--- src/rtl/lvds_fwd_pkg.sv ---
// Shared definitions for the LVDS clock-forwarding controller: state encoding,
// counter width and default phase lengths.
package lvds_fwd_pkg;

  localparam int unsigned CNT_W           = 16;
  localparam int unsigned STARTUP_CYC_DEF = 16;
  localparam int unsigned TRAIN_CYC_DEF   = 64;
  localparam int unsigned DRAIN_CYC_DEF   = 8;

  typedef enum logic [2:0] {
    ST_IDLE  = 3'd0,
    ST_WAIT  = 3'd1,
    ST_TRAIN = 3'd2,
    ST_RUN   = 3'd3,
    ST_DRAIN = 3'd4
  } fwd_state_e;

  // A phase of n cycles loads n-1 so that the counter reads 0 on its last cycle.
  function automatic logic [CNT_W-1:0] cyc_load(input int unsigned n);
    return CNT_W'(n - 1);
  endfunction

endpackage

--- src/rtl/lvds_cyc_cnt.sv ---
// Loadable 16-bit down-counter with a zero flag; holds at zero instead of wrapping.
module lvds_cyc_cnt
  import lvds_fwd_pkg::*;
(
  input  logic             clk_i,
  input  logic             rst_ni,
  input  logic             load_i,
  input  logic [CNT_W-1:0] load_val_i,
  output logic             zero_o
);

  logic [CNT_W-1:0] cnt_q;
  logic [CNT_W-1:0] cnt_d;

  always_comb begin
    cnt_d = cnt_q;
    if (load_i) begin
      cnt_d = load_val_i;
    end else if (cnt_q != '0) begin
      cnt_d = cnt_q - CNT_W'(1);
    end
  end

  always_ff @(posedge clk_i or negedge rst_ni) begin
    if (!rst_ni) begin
      cnt_q <= '0;
    end else begin
      cnt_q <= cnt_d;
    end
  end

  assign zero_o = (cnt_q == '0);

endmodule

--- src/rtl/lvds_clk_fwd_ctrl.sv ---
// Sequencer for a forwarded LVDS clock: gated startup, training, run and drain,
// driving the ODDR2 clock-enable and lane-mode flags as pure Moore outputs.
module lvds_clk_fwd_ctrl
  import lvds_fwd_pkg::*;
#(
  parameter int unsigned STARTUP_CYC = STARTUP_CYC_DEF,
  parameter int unsigned TRAIN_CYC   = TRAIN_CYC_DEF,
  parameter int unsigned DRAIN_CYC   = DRAIN_CYC_DEF
) (
  input  logic       clk_lvds_sdr_in,
  input  logic       rst_n,
  input  logic       start,
  input  logic       stop,
  output logic       clk_ce,
  output logic       train_en,
  output logic       link_ready,
  output logic       busy,
  output logic       stopped,
  output logic [2:0] state_o
);

  fwd_state_e       state_q;
  fwd_state_e       state_d;
  logic             stopped_q;
  logic             stopped_d;
  logic             cnt_load;
  logic [CNT_W-1:0] cnt_load_val;
  logic             cnt_zero;

  lvds_cyc_cnt u_cyc_cnt (
    .clk_i      (clk_lvds_sdr_in),
    .rst_ni     (rst_n),
    .load_i     (cnt_load),
    .load_val_i (cnt_load_val),
    .zero_o     (cnt_zero)
  );

  always_ff @(posedge clk_lvds_sdr_in or negedge rst_n) begin
    if (!rst_n) begin
      state_q   <= ST_IDLE;
      stopped_q <= 1'b0;
    end else begin
      state_q   <= state_d;
      stopped_q <= stopped_d;
    end
  end

  always_comb begin
    state_d = state_q;
    case (state_q)
      ST_IDLE: begin
        if (start && !stop) state_d = ST_WAIT;
      end
      ST_WAIT: begin
        if (stop)          state_d = ST_IDLE;
        else if (cnt_zero) state_d = ST_TRAIN;
      end
      ST_TRAIN: begin
        if (stop)          state_d = ST_DRAIN;
        else if (cnt_zero) state_d = ST_RUN;
      end
      ST_RUN: begin
        if (stop) state_d = ST_DRAIN;
      end
      ST_DRAIN: begin
        if (cnt_zero) state_d = ST_IDLE;
      end
      default: state_d = ST_IDLE;
    endcase
  end

  // Counter is reloaded on every state change so each timed phase starts fresh.
  always_comb begin
    cnt_load     = (state_d != state_q);
    cnt_load_val = '0;
    case (state_d)
      ST_WAIT:  cnt_load_val = cyc_load(STARTUP_CYC);
      ST_TRAIN: cnt_load_val = cyc_load(TRAIN_CYC);
      ST_DRAIN: cnt_load_val = cyc_load(DRAIN_CYC);
      default:  cnt_load_val = '0;
    endcase
    stopped_d = (state_q == ST_DRAIN) && (state_d == ST_IDLE);
  end

  always_comb begin
    clk_ce     = 1'b0;
    train_en   = 1'b0;
    link_ready = 1'b0;
    busy       = (state_q != ST_IDLE);
    stopped    = stopped_q;
    state_o    = state_q;
    case (state_q)
      ST_TRAIN: begin
        clk_ce   = 1'b1;
        train_en = 1'b1;
      end
      ST_RUN: begin
        clk_ce     = 1'b1;
        link_ready = 1'b1;
      end
      ST_DRAIN: clk_ce = 1'b1;
      default:  clk_ce = 1'b0;
    endcase
  end

endmodule

--- config.mk ---
export PLATFORM = ihp-sg13g2
export DESIGN_NAME = lvds_clk_fwd_ctrl
export DESIGN_NICKNAME = d
export VERILOG_FILES = /design/src/rtl/lvds_fwd_pkg.sv /design/src/rtl/lvds_cyc_cnt.sv /design/src/rtl/lvds_clk_fwd_ctrl.sv
export SDC_FILE = /design/constraint.sdc
export NUM_CORES = 1
export LEC_CHECK = 0
export CAP_MARGIN = 5
export CORE_UTILIZATION = 40
export CTS_CLUSTER_DIAMETER = 100
export DETAILED_ROUTE_END_ITERATION = 16
export DONT_BUFFER_PORTS = 1
export GPL_TIMING_DRIVEN = 0
export PLACE_DENSITY = 0.61
export SLEW_MARGIN = 20
export SYNTH_ARGS = -nofsm -noshare
export SYNTH_HDL_FRONTEND = slang
export SYNTH_SLANG_ARGS = --single-unit
--- constraint.sdc ---
create_clock -name clk_lvds_sdr_in -period 1.7 [get_ports clk_lvds_sdr_in]
set_clock_uncertainty 0.2 [all_clocks]
set_input_delay 0.255 -clock clk_lvds_sdr_in [delete_from_list [all_inputs] [get_ports clk_lvds_sdr_in]]
set_output_delay 0.255 -clock clk_lvds_sdr_in [all_outputs]
set_load 0.02 [all_outputs]
# Word level (Yosys, flattened, before mapping)
# Index checks and enable logic that the tools add are counted.
dict set report classes {
  magnitude_cmp 0
  n_bitwise 0
  n_eq_ne 8
  n_div 0
  n_reduce_logical 10
  addsub 1
  mul 0
  shift 0
  n_mux 14
}
# operator n
set ops {}
lappend ops {{$mux W16} 2}
lappend ops {{$mux W3} 7}
lappend ops {{$pmux W6 S3} 1}
lappend ops {{$logic_not A16 Y1} 1}
lappend ops {{$reduce_bool A16 Y1} 1}
lappend ops {{$sub A16 B1 Y16 const B} 1}
lappend ops {{$pmux W3 S5} 1}
lappend ops {{$eq A3 B2 Y1 const B} 3}
lappend ops {{$eq A3 B1 Y1 const B} 2}
lappend ops {{$eq A3 B3 Y1 const B} 2}
lappend ops {{$logic_not A3 Y1} 2}
lappend ops {{$mux W1} 3}
lappend ops {{$ne A3 B3 Y1} 1}
lappend ops {{$reduce_bool A3 Y1} 1}
lappend ops {{$reduce_or A3 Y1} 1}
lappend ops {{$logic_and A1 B1 Y1} 2}
lappend ops {{$reduce_bool A2 Y1} 1}
lappend ops {{$logic_not A1 Y1} 1}
dict set report word_totals {
  inputBits 4
  elab_cells 36
  memories 0
  reg_bits 20
  latch_bits 0
  mem_bits_rw 0
  mem_bits_ro 0
  output_inout_bits 8
}

# Longest topological paths before layout
# Gate-level depths: netlist of run 1.
dict set report depth {
  depth_word 7
  mapped_depth 7
  mapped_depth_nobuf 5
}

# By module
# Synthesis of run 1 repeated with hierarchy kept, for this count alone.
dict set report unflattened {
  hier_cells 151
  area_unflattened_um2 2306.0
}
# mod instances cells_each area_per_inst_um2 seq_area_each_um2
set by_module_without_submodules {}
lappend by_module_without_submodules {lvds_cyc_cnt 1 107 1638.4 783.8}
lappend by_module_without_submodules {lvds_clk_fwd_ctrl 1 44 667.7 196.0}

# Least setup slack after synthesis of run 1
# Ideal clock, no wire load.
dict set report synth_path {
  kind {register -> register}
  start {reg u_cyc_cnt.cnt_q[0]}
  end {reg u_cyc_cnt.cnt_q[3]}
  arrival_time_ns 1.054
  path_buffers 1
  setup_time_ns 0.122
  required_ns 1.378
  period_less_slack_ns 1.376
  setup_slack_ns 0.324
  stages_incl_launch_ff 7
  path_cell_list {dfrbpq_1 nor4_2 nand4_1 buf_4 or2_1 a21oi_2 mux2_1}
}
dict set report synth_via {
  elab_chain_len 7
  word_cells_on_any_way 17
  classes_between {add/sub: 1; eq/ne: 4; mux: 9; reduce/logical: 3}
}
# element line_no
set synth_lines {}
lappend synth_lines {{start, declared} lvds_cyc_cnt.sv:12} ;# logic [CNT_W-1:0] cnt_q;
lappend synth_lines {{start signal, assigned} lvds_cyc_cnt.sv:28} ;# cnt_q <= cnt_d;
lappend synth_lines {{$logic_not A16 Y1} lvds_cyc_cnt.sv:32} ;# assign zero_o = (cnt_q == '0);
lappend synth_lines {{$mux W3 (on tied branches)} {lvds_clk_fwd_ctrl.sv:60, lvds_clk_fwd_ctrl.sv:56}}
lappend synth_lines {{$mux W3 (on tied branches)} {lvds_clk_fwd_ctrl.sv:59, lvds_clk_fwd_ctrl.sv:55}}
lappend synth_lines {{$pmux W3 S5} lvds_clk_fwd_ctrl.sv:50} ;# case (state_q)
lappend synth_lines {{$eq A3 B3 Y1 (tied with other cells)} lvds_clk_fwd_ctrl.sv:76} ;# case (state_d)
lappend synth_lines {{$pmux W6 S3} lvds_clk_fwd_ctrl.sv:76}
lappend synth_lines {{$mux W16} lvds_cyc_cnt.sv:17} ;# if (load_i) begin
# Parallel ways exist; a longest one is shown, timed or not. The select of a mux whose other input is x is not followed.
# A chain may end at the register's enable or synchronous reset.

# Worst setup path after layout of run 1
dict set report layout_path {
  start {reg u_cyc_cnt.cnt_q[0]}
  end {reg u_cyc_cnt.cnt_q[9]}
}
dict set report layout_via {
  elab_chain_len 6
  word_cells_on_any_way 13
  classes_between {add/sub: 1; eq/ne: 1; mux: 8; reduce/logical: 3}
}
# element line_no
set layout_lines {}
lappend layout_lines {{$logic_not A16 Y1} lvds_cyc_cnt.sv:32}
lappend layout_lines {{$mux W3 (on tied branches)} {lvds_clk_fwd_ctrl.sv:60, lvds_clk_fwd_ctrl.sv:56}}
lappend layout_lines {{$mux W3 (on tied branches)} {lvds_clk_fwd_ctrl.sv:59, lvds_clk_fwd_ctrl.sv:55}}
lappend layout_lines {{$pmux W3 S5} lvds_clk_fwd_ctrl.sv:50}
lappend layout_lines {{$ne A3 B3 Y1} lvds_clk_fwd_ctrl.sv:74} ;# cnt_load = (state_d != state_q);
lappend layout_lines {{$mux W16 / $reduce_bool A2 Y1 (equally long branches)} -}
# Parallel ways exist; a longest one is shown, timed or not. The select of a mux whose other input is x is not followed.

==> flow_metrics.tcl, run 1 <==
set metrics [dict create \
    htree_levels 2 \
    cts_buffers 5 \
    clkTransAtPathRegs_ns 0.04 \
    peakVddDrop_v 0.00530 \
    cts_buffer_depth 2 \
    ff_latch_area_um2 980 \
    final_cell_mix "dfrbpq_1 (20), nor2_1 (15), a21oi_1 (12)" \
    grt_overflow 0 \
    io_pins 12 \
    hpwl_mm 2.29 \
    yosysWarnings 1 \
    drc_errors 0 \
    io_buffers 0 \
    drtIter0Drc 108 \
    grt_max_degree 21 \
    nFillCells 310 \
    synth_area_per_cell_um2 16.2 \
    fin_crit_sh_pct 91.6 \
    period_minus_slack_ns 1.56 \
    critPathSlowestCell "dfrbpq_1" \
    maxCapViolCount 0 \
    finalSetupTns_ns 0 \
    maxSlewViolCount 0 \
    setup_slack_ns 0.143 \
    setup_viol 0 \
    p_leak_nw 169 \
    core-area_mm2 0.00487 \
    syn_area_mm2 0.00207 \
    final_antenna_net_count 0 \
    path_cells "nor4_2 > nand4_1 > buf_4 > or2_1 > a21oi_2 > buf_8 > buf_2 > a21oi_1" \
    end_kind "flip-flop" \
    area_growth_pct 9.46 \
    wl_per_cell_um 22.7 \
    clock_latency_ns 0.19 \
    syn_inst 128 \
    antennaDiodeCount 0 \
    final_nets 151 \
    cts_root_buffer "buf_4" \
    tapCellCount 0 \
    place.gp.congestion 0.488 \
    multiInputGateArea_mm2 0.00102 \
    cp.arrival_ns 1.42 \
    cp-start-kind "flip-flop" \
    die_h_um 107 \
    synthDistinctLibCells 27 \
    rsz0062_at_grt "no" \
    vias_per_cell 6.43 \
    power.total_mw 1.48 \
    rows 18 \
    grt_pass1_vias 930 \
    finalHoldViolations 0 \
    max_freq_mhz 642 \
    antenna_found_initial 0 \
    final_common_cell "dfrbpq_1" \
    hp-class "in2reg" \
    path_class "reg2reg" \
    fanout_violations 0 \
    synth-seq-cells 20 \
    cts_tree "done" \
    drive_gt1_share_pct 15.2 \
    initial_utilization_pct 42.6 \
    routed_wl_mm 3.30 \
    crit_fanout 8 \
    drt_first_pass_iters 4 \
    dieArea_mm2 0.0114 \
    critPathRequiredTime_ns 1.57 \
    grt_pass1_wl_mm 5.34 \
    max_stage_delay_ns 0.23 \
    preCtsSetupSlack_ns -0.0469 \
    p_per_area_mw_per_mm2 651 \
    yosysSeqAreaShare_pct 47.3 \
    syn-num-nets 132 \
    die_w_um 107 \
    vias 933 \
    slew_headroom_pct 89.7 \
    grt_usage_pct 4.39 \
    fin_hold_ws_ns 0.0280 \
    worst_slew_pin_slew_ns 0.257 \
    clock-sinks 20 \
    status "finished, final reports clean" \
]
## per-layer routing
metal	vias up	wire length (µm)	track usage, %
Metal5	-	2	0
Metal4	2	32	0
Metal3	6	1480	6.58
Metal2	429	1790	11.6
Metal1	496	-	-
## cells by family (layout without fill, tap and decap cells)
kind of cell | count (synthesis) | after routing | share of synthesized area, %
XOR/XNOR | 5 | 5 | 3.50
flip-flops | 20 | 20 | 47.3
AND/OR/NAND/NOR | 64 | 64 | 28.6
multiplexers | 3 | 3 | 2.63
AO/OA/AOI/OAI | 29 | 29 | 13.8
buffers and inverters | 7 | 24 | 4.12
## synth_stat cells (all sizes together)
| cell type | n | area, µm² |
|---|---|---|
| a21o | 3 | 38.1 |
| a21oi | 13 | 123 |
| a22oi | 4 | 43.4 |
| and2 | 4 | 36.3 |
| buf | 5 | 74.4 |
| dfrbpq | 20 | 980 |
| inv | 2 | 10.9 |
| mux2 | 3 | 54.4 |
| nand2 | 8 | 58.1 |
| nand2b | 8 | 72.6 |
| nand3b | 2 | 25.4 |
| nand4 | 2 | 21.8 |
| nor2 | 17 | 131 |
| nor2b | 5 | 45.4 |
| nor3 | 7 | 63.5 |
| nor4 | 3 | 54.4 |
| o21ai | 9 | 81.6 |
| or2 | 6 | 54.4 |
| or3 | 1 | 14.5 |
| or4 | 1 | 16.3 |
| xnor2 | 3 | 43.5 |
| xor2 | 2 | 29.0 |
## critical path, delay by kind of cell (launching register included)
kind            cells  cell delay, ns
compound gates      2            0.18
simple gates        3            0.48
flops               1            0.23
buf+inv             3            0.35
## final timing paths
kind	slack, ns	startpoint	depth (start not counted)	to
hold reg to reg	0.09	u_cyc_cnt.cnt_q[15]	2	u_cyc_cnt.cnt_q[15]
setup reg to reg	0.14	u_cyc_cnt.cnt_q[0]	8	u_cyc_cnt.cnt_q[9]
max in group asynchronous	0.46	rst_n	3	state_o[0]
hold / removal	0.03	start	2	state_o[0]
setup / recovery	0.14	u_cyc_cnt.cnt_q[0]	8	u_cyc_cnt.cnt_q[9]
min in group asynchronous	0.55	rst_n	2	u_cyc_cnt.cnt_q[14]
## report_power, final
group / internal, mW / switching (mW)
Sequential: 0.744 / 0.0583
Combinational: 0.223 / 0.240
Clock: 0.108 / 0.103
Total: 1.07 / 0.402
## flip-flops by register name (all words and copies together), names as in the netlist
register and count:
stopped 1, state_o 3, u_cyc_cnt.cnt_q 16
## area by class of cell
type,count,area share [%]
multi-input combinational,101,44.9
sequential,20,43.2
timing repair buffer,12,4.96
buffer,5,3.28
clock buffer,5,3.20
inverter,2,0.480
## timing repair
action | 4_1_cts | 5_1_grt
cloned | 0 | 0
resized for setup | 1 | 5
hold buffers | 2 | 0
pin swaps | 0 | 2
endpoints found under the setup margin | 9 | 9
setup buffers | 0 | 3
hold endpoints to repair | 21 | 0
## metrics by stage
step           cell area, µm²  util [%]  std cells
2_1_floorplan            2070         -        128
3_5_place_dp             2100      43.2        132
5_1_grt                  2270      46.6        145
4_1_cts                  2210      45.4        139
3_3_place_gp             2070      42.6        128
6_report                 2270      46.6        145
Power figures use the tool's default switching activity.
==> run 2, diff against run 1 <==
ABC_AREA = 1   (was not set)
CTS_CLUSTER_SIZE = 8   (was not set)
==> flow_metrics.tcl, run 2 <==
set metrics [dict create \
    violations "setup timing" \
    grt_pass1_vias 926 \
    crit_fanout 4 \
    p_per_area_mw_per_mm2 819 \
    die_h_um 106 \
    yosysSeqAreaShare_pct 48.7 \
    clkTransAtPathRegs_ns 0.04 \
    fin_hold_ws_ns 0.0598 \
    rsz0062_at_grt "yes" \
    initial_utilization_pct 41.9 \
    final_antenna_net_count 0 \
    hold_start "stop" \
    slew_headroom_pct 90.3 \
    tapCellCount 0 \
    max_stage_delay_ns 0.19 \
    r2r_setup_slack_ns -0.04 \
    final_nets 180 \
    synth-seq-cells 20 \
    end_kind "flip-flop" \
    vias_per_cell 5.54 \
    worst_slew_pin_slew_ns 0.244 \
    endpoint "u_cyc_cnt.cnt_q[14]" \
    cp.depth 16 \
    yosys-top-cells-area "dfrbpq_1 (49%), nand2_1 (7.9%), nor2_1 (7.2%), a21oi_1 (6.8%), nand3_1 (6.3%)" \
    final_common_cell "buf_1" \
    critical_path.top_delay_family "buffers and inverters" \
    ys.flop_type "dfrbpq_1" \
    rows 18 \
    nFillCells 288 \
    synthDistinctLibCells 22 \
    peakVddDrop_v 0.0176 \
    yosysTopAreaCellShare_pct 48.7 \
    syn-num-nets 143 \
    grt_max_degree 21 \
    clock_latency_ns 0.19 \
    critPathSlowestCell "dfrbpq_2" \
    area_growth_pct 23.5 \
    core-area_mm2 0.00480 \
    reg2reg_depth 16 \
    setup_slack_ns -0.0412 \
    multiInputGateArea_um2 969 \
    path_buf_inv 10 \
    grt_usage_pct 5.01 \
    drt_first_pass_iters 4 \
    regToRegEndpoint "u_cyc_cnt.cnt_q[14]" \
    dieArea_mm2 0.0112 \
    drtIter0Drc 39 \
    cp-start-kind "flip-flop" \
    wl_per_cell_um 20.9 \
    path_class "reg2reg" \
    cpMostUsedCell "buf_1" \
    antennaDiodeCount 0 \
    fanout_violations 0 \
    largest_reg_flops 16 \
    critPathRequiredTime_ns 1.57 \
    grt_overflow 0 \
    max_freq_mhz 574 \
    antenna_found_initial 0 \
    synth_area_per_cell_um2 14.5 \
    place.gp.congestion 0.484 \
    maxSlewViolCount 0 \
    setup_viol 9 \
    fin_crit_sh_pct 102 \
    cts_root_buffer "buf_4" \
    maxCapViolCount 0 \
    cp-startpoint "u_cyc_cnt.cnt_q[0]" \
    grt_pass1_wl_mm 5.89 \
    vias 980 \
    cts_tree "done" \
    status "finished with violations" \
    cts_buffer_depth 2 \
    finalHoldViolations 0 \
    io_pins 12 \
    final_cell_mix "buf_1 (27), dfrbpq_1 (18), inv_1 (17)" \
    drc_errors 0 \
    htree_levels 2 \
    synth_top_area_cell "dfrbpq_1" \
    synth_most_common_cell "nand2_1" \
    regMostFlops "u_cyc_cnt.cnt_q" \
    die_w_um 106 \
    hp-class "in2reg" \
    preCtsSetupSlack_ns -0.459 \
    drive_gt1_share_pct 27.7 \
    path_cells "nor2_2 > nand3_1 > nor3_2 > nand3_1 > buf_1 > buf_1 > buf_1 > buf_1 > buf_1 > buf_1 > buf_1 > buf_1 > buf_2 > inv_2 > nand2_2 > a21oi_2" \
    syn_inst 139 \
    p_leak_nw 156 \
    ff_latch_area_um2 983 \
    yosys-top-cells-count "nand2_1 (22), dfrbpq_1 (20), nor2_1 (20)" \
    yosysWarnings 1 \
    reg2reg_from "u_cyc_cnt.cnt_q[0]" \
    cts_buffers 5 \
    syn_area_mm2 0.00201 \
    io_buffers 0 \
    period_minus_slack_ns 1.74 \
    routed_wl_mm 3.70 \
    clock-sinks 20 \
    hpwl_mm 2.23 \
    cp.arrival_ns 1.61 \
]
[run 2: layout make-up]
type,instances,area share (%)
timing repair buffer,30,11.5
buffer,2,1.53
sequential,20,39.6
multi-input combinational,97,39.0
inverter,20,4.60
clock buffer,8,3.80
[run 2: how the worst min path moves through the flow]
stage	endpoint	slack, ns	cells after the start
detailed placement	u_cyc_cnt.cnt_q[10]	0.10	2
floorplan	u_cyc_cnt.cnt_q[10]	0.07	2
CTS	state_o[0]	0.05	3
global placement	u_cyc_cnt.cnt_q[10]	0.08	2
finish	state_o[0]	0.06	3
global route	state_o[0]	0.07	3
[run 2: routing by layer]
| metal | track usage [%] | part of all wire (%) | up-vias | wire length (µm) |
|---|---|---|---|---|
| Metal4 | 0 | 2.3 | 0 | 85 |
| Metal1 | - | - | 545 | - |
| Metal5 | 0 | 0 | - | 0 |
| Metal2 | 13.7 | 59 | 421 | 2190 |
| Metal3 | 7.15 | 39 | 14 | 1420 |
[run 2: what timing repair did]
item,4_1_cts,5_1_grt
setup buffers,25,5
cloned,0,0
setup endpoints to repair,16,16
resized for setup,17,13
pin swaps,9,0
hold buffers,1,0
endpoints found under the hold margin,20,0
[run 2: metrics by stage]
stage | TNS [ns] | std cells | total power [mW] | utilization (%) | area (µm²)
after CTS | 0 | 172 | 1.90 | 49.3 | 2370
after global routing | -2.10 | 177 | 2.17 | 51.8 | 2490
after floorplan | -0.324 | 139 | 1.39 | - | 2020
after global placement | -3.56 | 139 | 1.48 | 42.1 | 2020
after detailed placement | -5.58 | 140 | 1.50 | 42.3 | 2030
final | -0.158 | 177 | 2.04 | 51.8 | 2490
[run 2: cells by family (layout without fill, tap and decap cells)]
group           Yosys count  after routing  synth area share, %
xor+xnor                  4              4                 2.89
buf+inv                  22             60                 7.48
simple gates             71             71                 30.3
flops                    20             20                 48.7
compound gates           22             22                 10.6
[run 2: worst reg2reg max path, delay by kind of cell, from the launching register on]
kind / cells / stage delay, ns
flops: 1 / 0.19
compound gates: 1 / 0.06
buf+inv: 10 / 0.67
simple gates: 5 / 0.51
[run 2: report_power, final]
group,internal (mW),switching [mW]
registers,0.841,0.0677
clock network,0.128,0.108
logic,0.415,0.475
==> run 3, diff against run 2 <==
CTS_CLUSTER_DIAMETER = 40   (was 100)
GPL_TIMING_DRIVEN = not set   (was 0)
HOLD_SLACK_MARGIN = 0.06   (was not set)
==> flow_metrics.tcl, run 3 (synthesized netlist as in run 2, its figures left out) <==
set metrics [dict create \
    place_area_mm2 0.00208 \
    period_minus_slack_ns 1.76 \
    max_stage_delay_ns 0.20 \
    reg2reg_depth 13 \
    critPathSlowestCell "dfrbpq_2" \
    final_common_cell "buf_1" \
    drt_first_pass_iters 4 \
    cts_buffer_depth 2 \
    p_int_mw 1.31 \
    critPathRequiredTime_ns 1.57 \
    grt_pass1_vias 967 \
    area_growth_pct 20.3 \
    hp-class "reg2reg" \
    clkTransAtPathRegs_ns 0.05 \
    htree_levels 2 \
    peakVddDrop_v 0.00467 \
    cts_buffers 5 \
    design_area_mm2 0.00242 \
    io_pins 12 \
    path_class "reg2reg" \
    route.metal3.wl_mm 1.47 \
    holdPathEnd "u_cyc_cnt.cnt_q[10]" \
    metal2Wirelength_mm 1.98 \
    path_cells "nor2_2 > nand3_1 > nor3_2 > nand4_1 > buf_2 > a21oi_2 > nand2_2 > nand2_2 > nand2_2 > nand2_2 > nand2_2 > nor2_2 > a21oi_2" \
    fin_crit_sh_pct 104 \
    max_freq_mhz 567 \
    p_sw_uw 632 \
    setup_viol 13 \
    initial_utilization_pct 41.9 \
    setup_slack_ns -0.0637 \
    post-place-cells 150 \
    swShare_pct 32.5 \
    ff_latch_area_um2 983 \
    vias 994 \
    hold_depth 2 \
    preCtsSetupSlack_ns -0.0696 \
    largest_reg_flops 16 \
    antenna_found_initial 0 \
    finalNonFillerCells 173 \
    p_clk_share_pct 12.5 \
    routed_wl_mm 3.51 \
    final_nets 176 \
    maxCapViolCount 0 \
    tapCellCount 0 \
    worst_slew_pin_slew_ns 0.231 \
    multiInputGateArea_um2 967 \
    cp.arrival_ns 1.63 \
    io_buffers 0 \
    regMostFlops "u_cyc_cnt.cnt_q" \
    dr_wl_metal4_um 61 \
    r2r_setup_slack_ns -0.06 \
    clock-sinks 20 \
    die_w_um 106 \
    die_h_um 106 \
    dieArea_mm2 0.0112 \
    wl_per_cell_um 20.3 \
    rows 18 \
    crit_fanout 6 \
    cts_root_buffer "buf_4" \
    place.gp.congestion 0.489 \
    maxSlewViolCount 0 \
    nFillCells 278 \
    p_leak_nw 162 \
    grt_usage_pct 4.55 \
    vias_per_cell 5.75 \
    final_cell_mix "buf_1 (23), nor2_1 (18), dfrbpq_1 (18)" \
    drc_errors 0 \
    regToRegEndpoint "u_cyc_cnt.cnt_q[2]" \
    grt_overflow 0 \
    grt_pass1_wl_mm 5.47 \
    p_seq_share_pct 46.8 \
    p_per_area_mw_per_mm2 803 \
    cp-start-kind "flip-flop" \
    drtIter0Drc 51 \
    hpwl_mm 2.39 \
    reg2reg_from "u_cyc_cnt.cnt_q[1]" \
    clock_latency_ns 0.19 \
    finalHoldViolations 0 \
    p_comb_share_pct 40.7 \
    rsz0062_at_grt "yes" \
    fanout_violations 0 \
    status "finished with violations" \
    cts_tree "done" \
    core-area_mm2 0.00480 \
    final_antenna_net_count 0 \
    slew_headroom_pct 90.8 \
    drive_gt1_share_pct 26.0 \
    grt_max_degree 21 \
    antennaDiodeCount 0 \
    violations "setup timing" \
    end_kind "flip-flop" \
    hold_start "u_cyc_cnt.cnt_q[10]" \
    cpMostUsedCell "nand2_2" \
]
run 3: metal layers:
metal / up-vias / part of all wire [%] / track usage (%)
Metal2: 447 / 56 / 11.5
Metal4: 0 / 1.7 / 0
Metal3: 17 / 42 / 7.22
Metal1: 530 / - / -
Metal5: - / 0 / 0
run 3: worst max-delay path by stage:
stage	from	endpoint	depth (start not counted)
6_report	u_cyc_cnt.cnt_q[1]	u_cyc_cnt.cnt_q[2]	13
5_1_grt	u_cyc_cnt.cnt_q[1]	u_cyc_cnt.cnt_q[4]	12
4_1_cts	u_cyc_cnt.cnt_q[1]	u_cyc_cnt.cnt_q[12]	13
3_5_place_dp	u_cyc_cnt.cnt_q[1]	u_cyc_cnt.cnt_q[10]	12
3_3_place_gp	u_cyc_cnt.cnt_q[0]	u_cyc_cnt.cnt_q[10]	10
2_1_floorplan	u_cyc_cnt.cnt_q[1]	u_cyc_cnt.cnt_q[13]	12
run 3: power by group through the flow:
stage	clock [mW]	sequential [mW]	combinational (mW)
2_1_floorplan	0	0.901	0.488
3_3_place_gp	0	0.916	0.598
5_1_grt	0.269	0.919	0.886
4_1_cts	0.250	0.909	0.633
6_report	0.243	0.909	0.792
3_5_place_dp	0	0.919	0.609
run 3: area by class of cell:
| class | instances | share of cell area (%) |
|---|---|---|
| flip-flops and latches | 20 | 40.6 |
| repair buffers | 28 | 10.8 |
| multi-input cells | 97 | 40.0 |
| clock buffers | 8 | 3.90 |
| inverters | 20 | 4.72 |
run 3: per-stage QoR:
stage                     setup TNS [ns]  total power [mW]  hold slack, ns  util (%)
after floorplan                   -0.324              1.39          0.0732         -
after global placement                 0              1.51          0.0942      43.3
after detailed placement          -0.767              1.53          0.0961      43.3
after CTS                              0              1.79           0.110      46.3
after global routing               -3.07              2.07           0.134      50.4
final                             -0.332              1.94           0.110      50.4
run 3: timing repair:
action | in CTS | in global routing
hold endpoints to repair | 21 | 0
pin swaps | 3 | 7
gates resized for setup | 1 | 24
setup buffers | 2 | 10
hold buffers | 2 | 0
setup endpoints to repair | 16 | 16
run 3: critical path, delay by kind of cell, from the launching register on:
family / cells / cell delay [ns]
simple gates: 10 / 0.99
flops: 1 / 0.20
buf+inv: 1 / 0.11
compound gates: 2 / 0.11
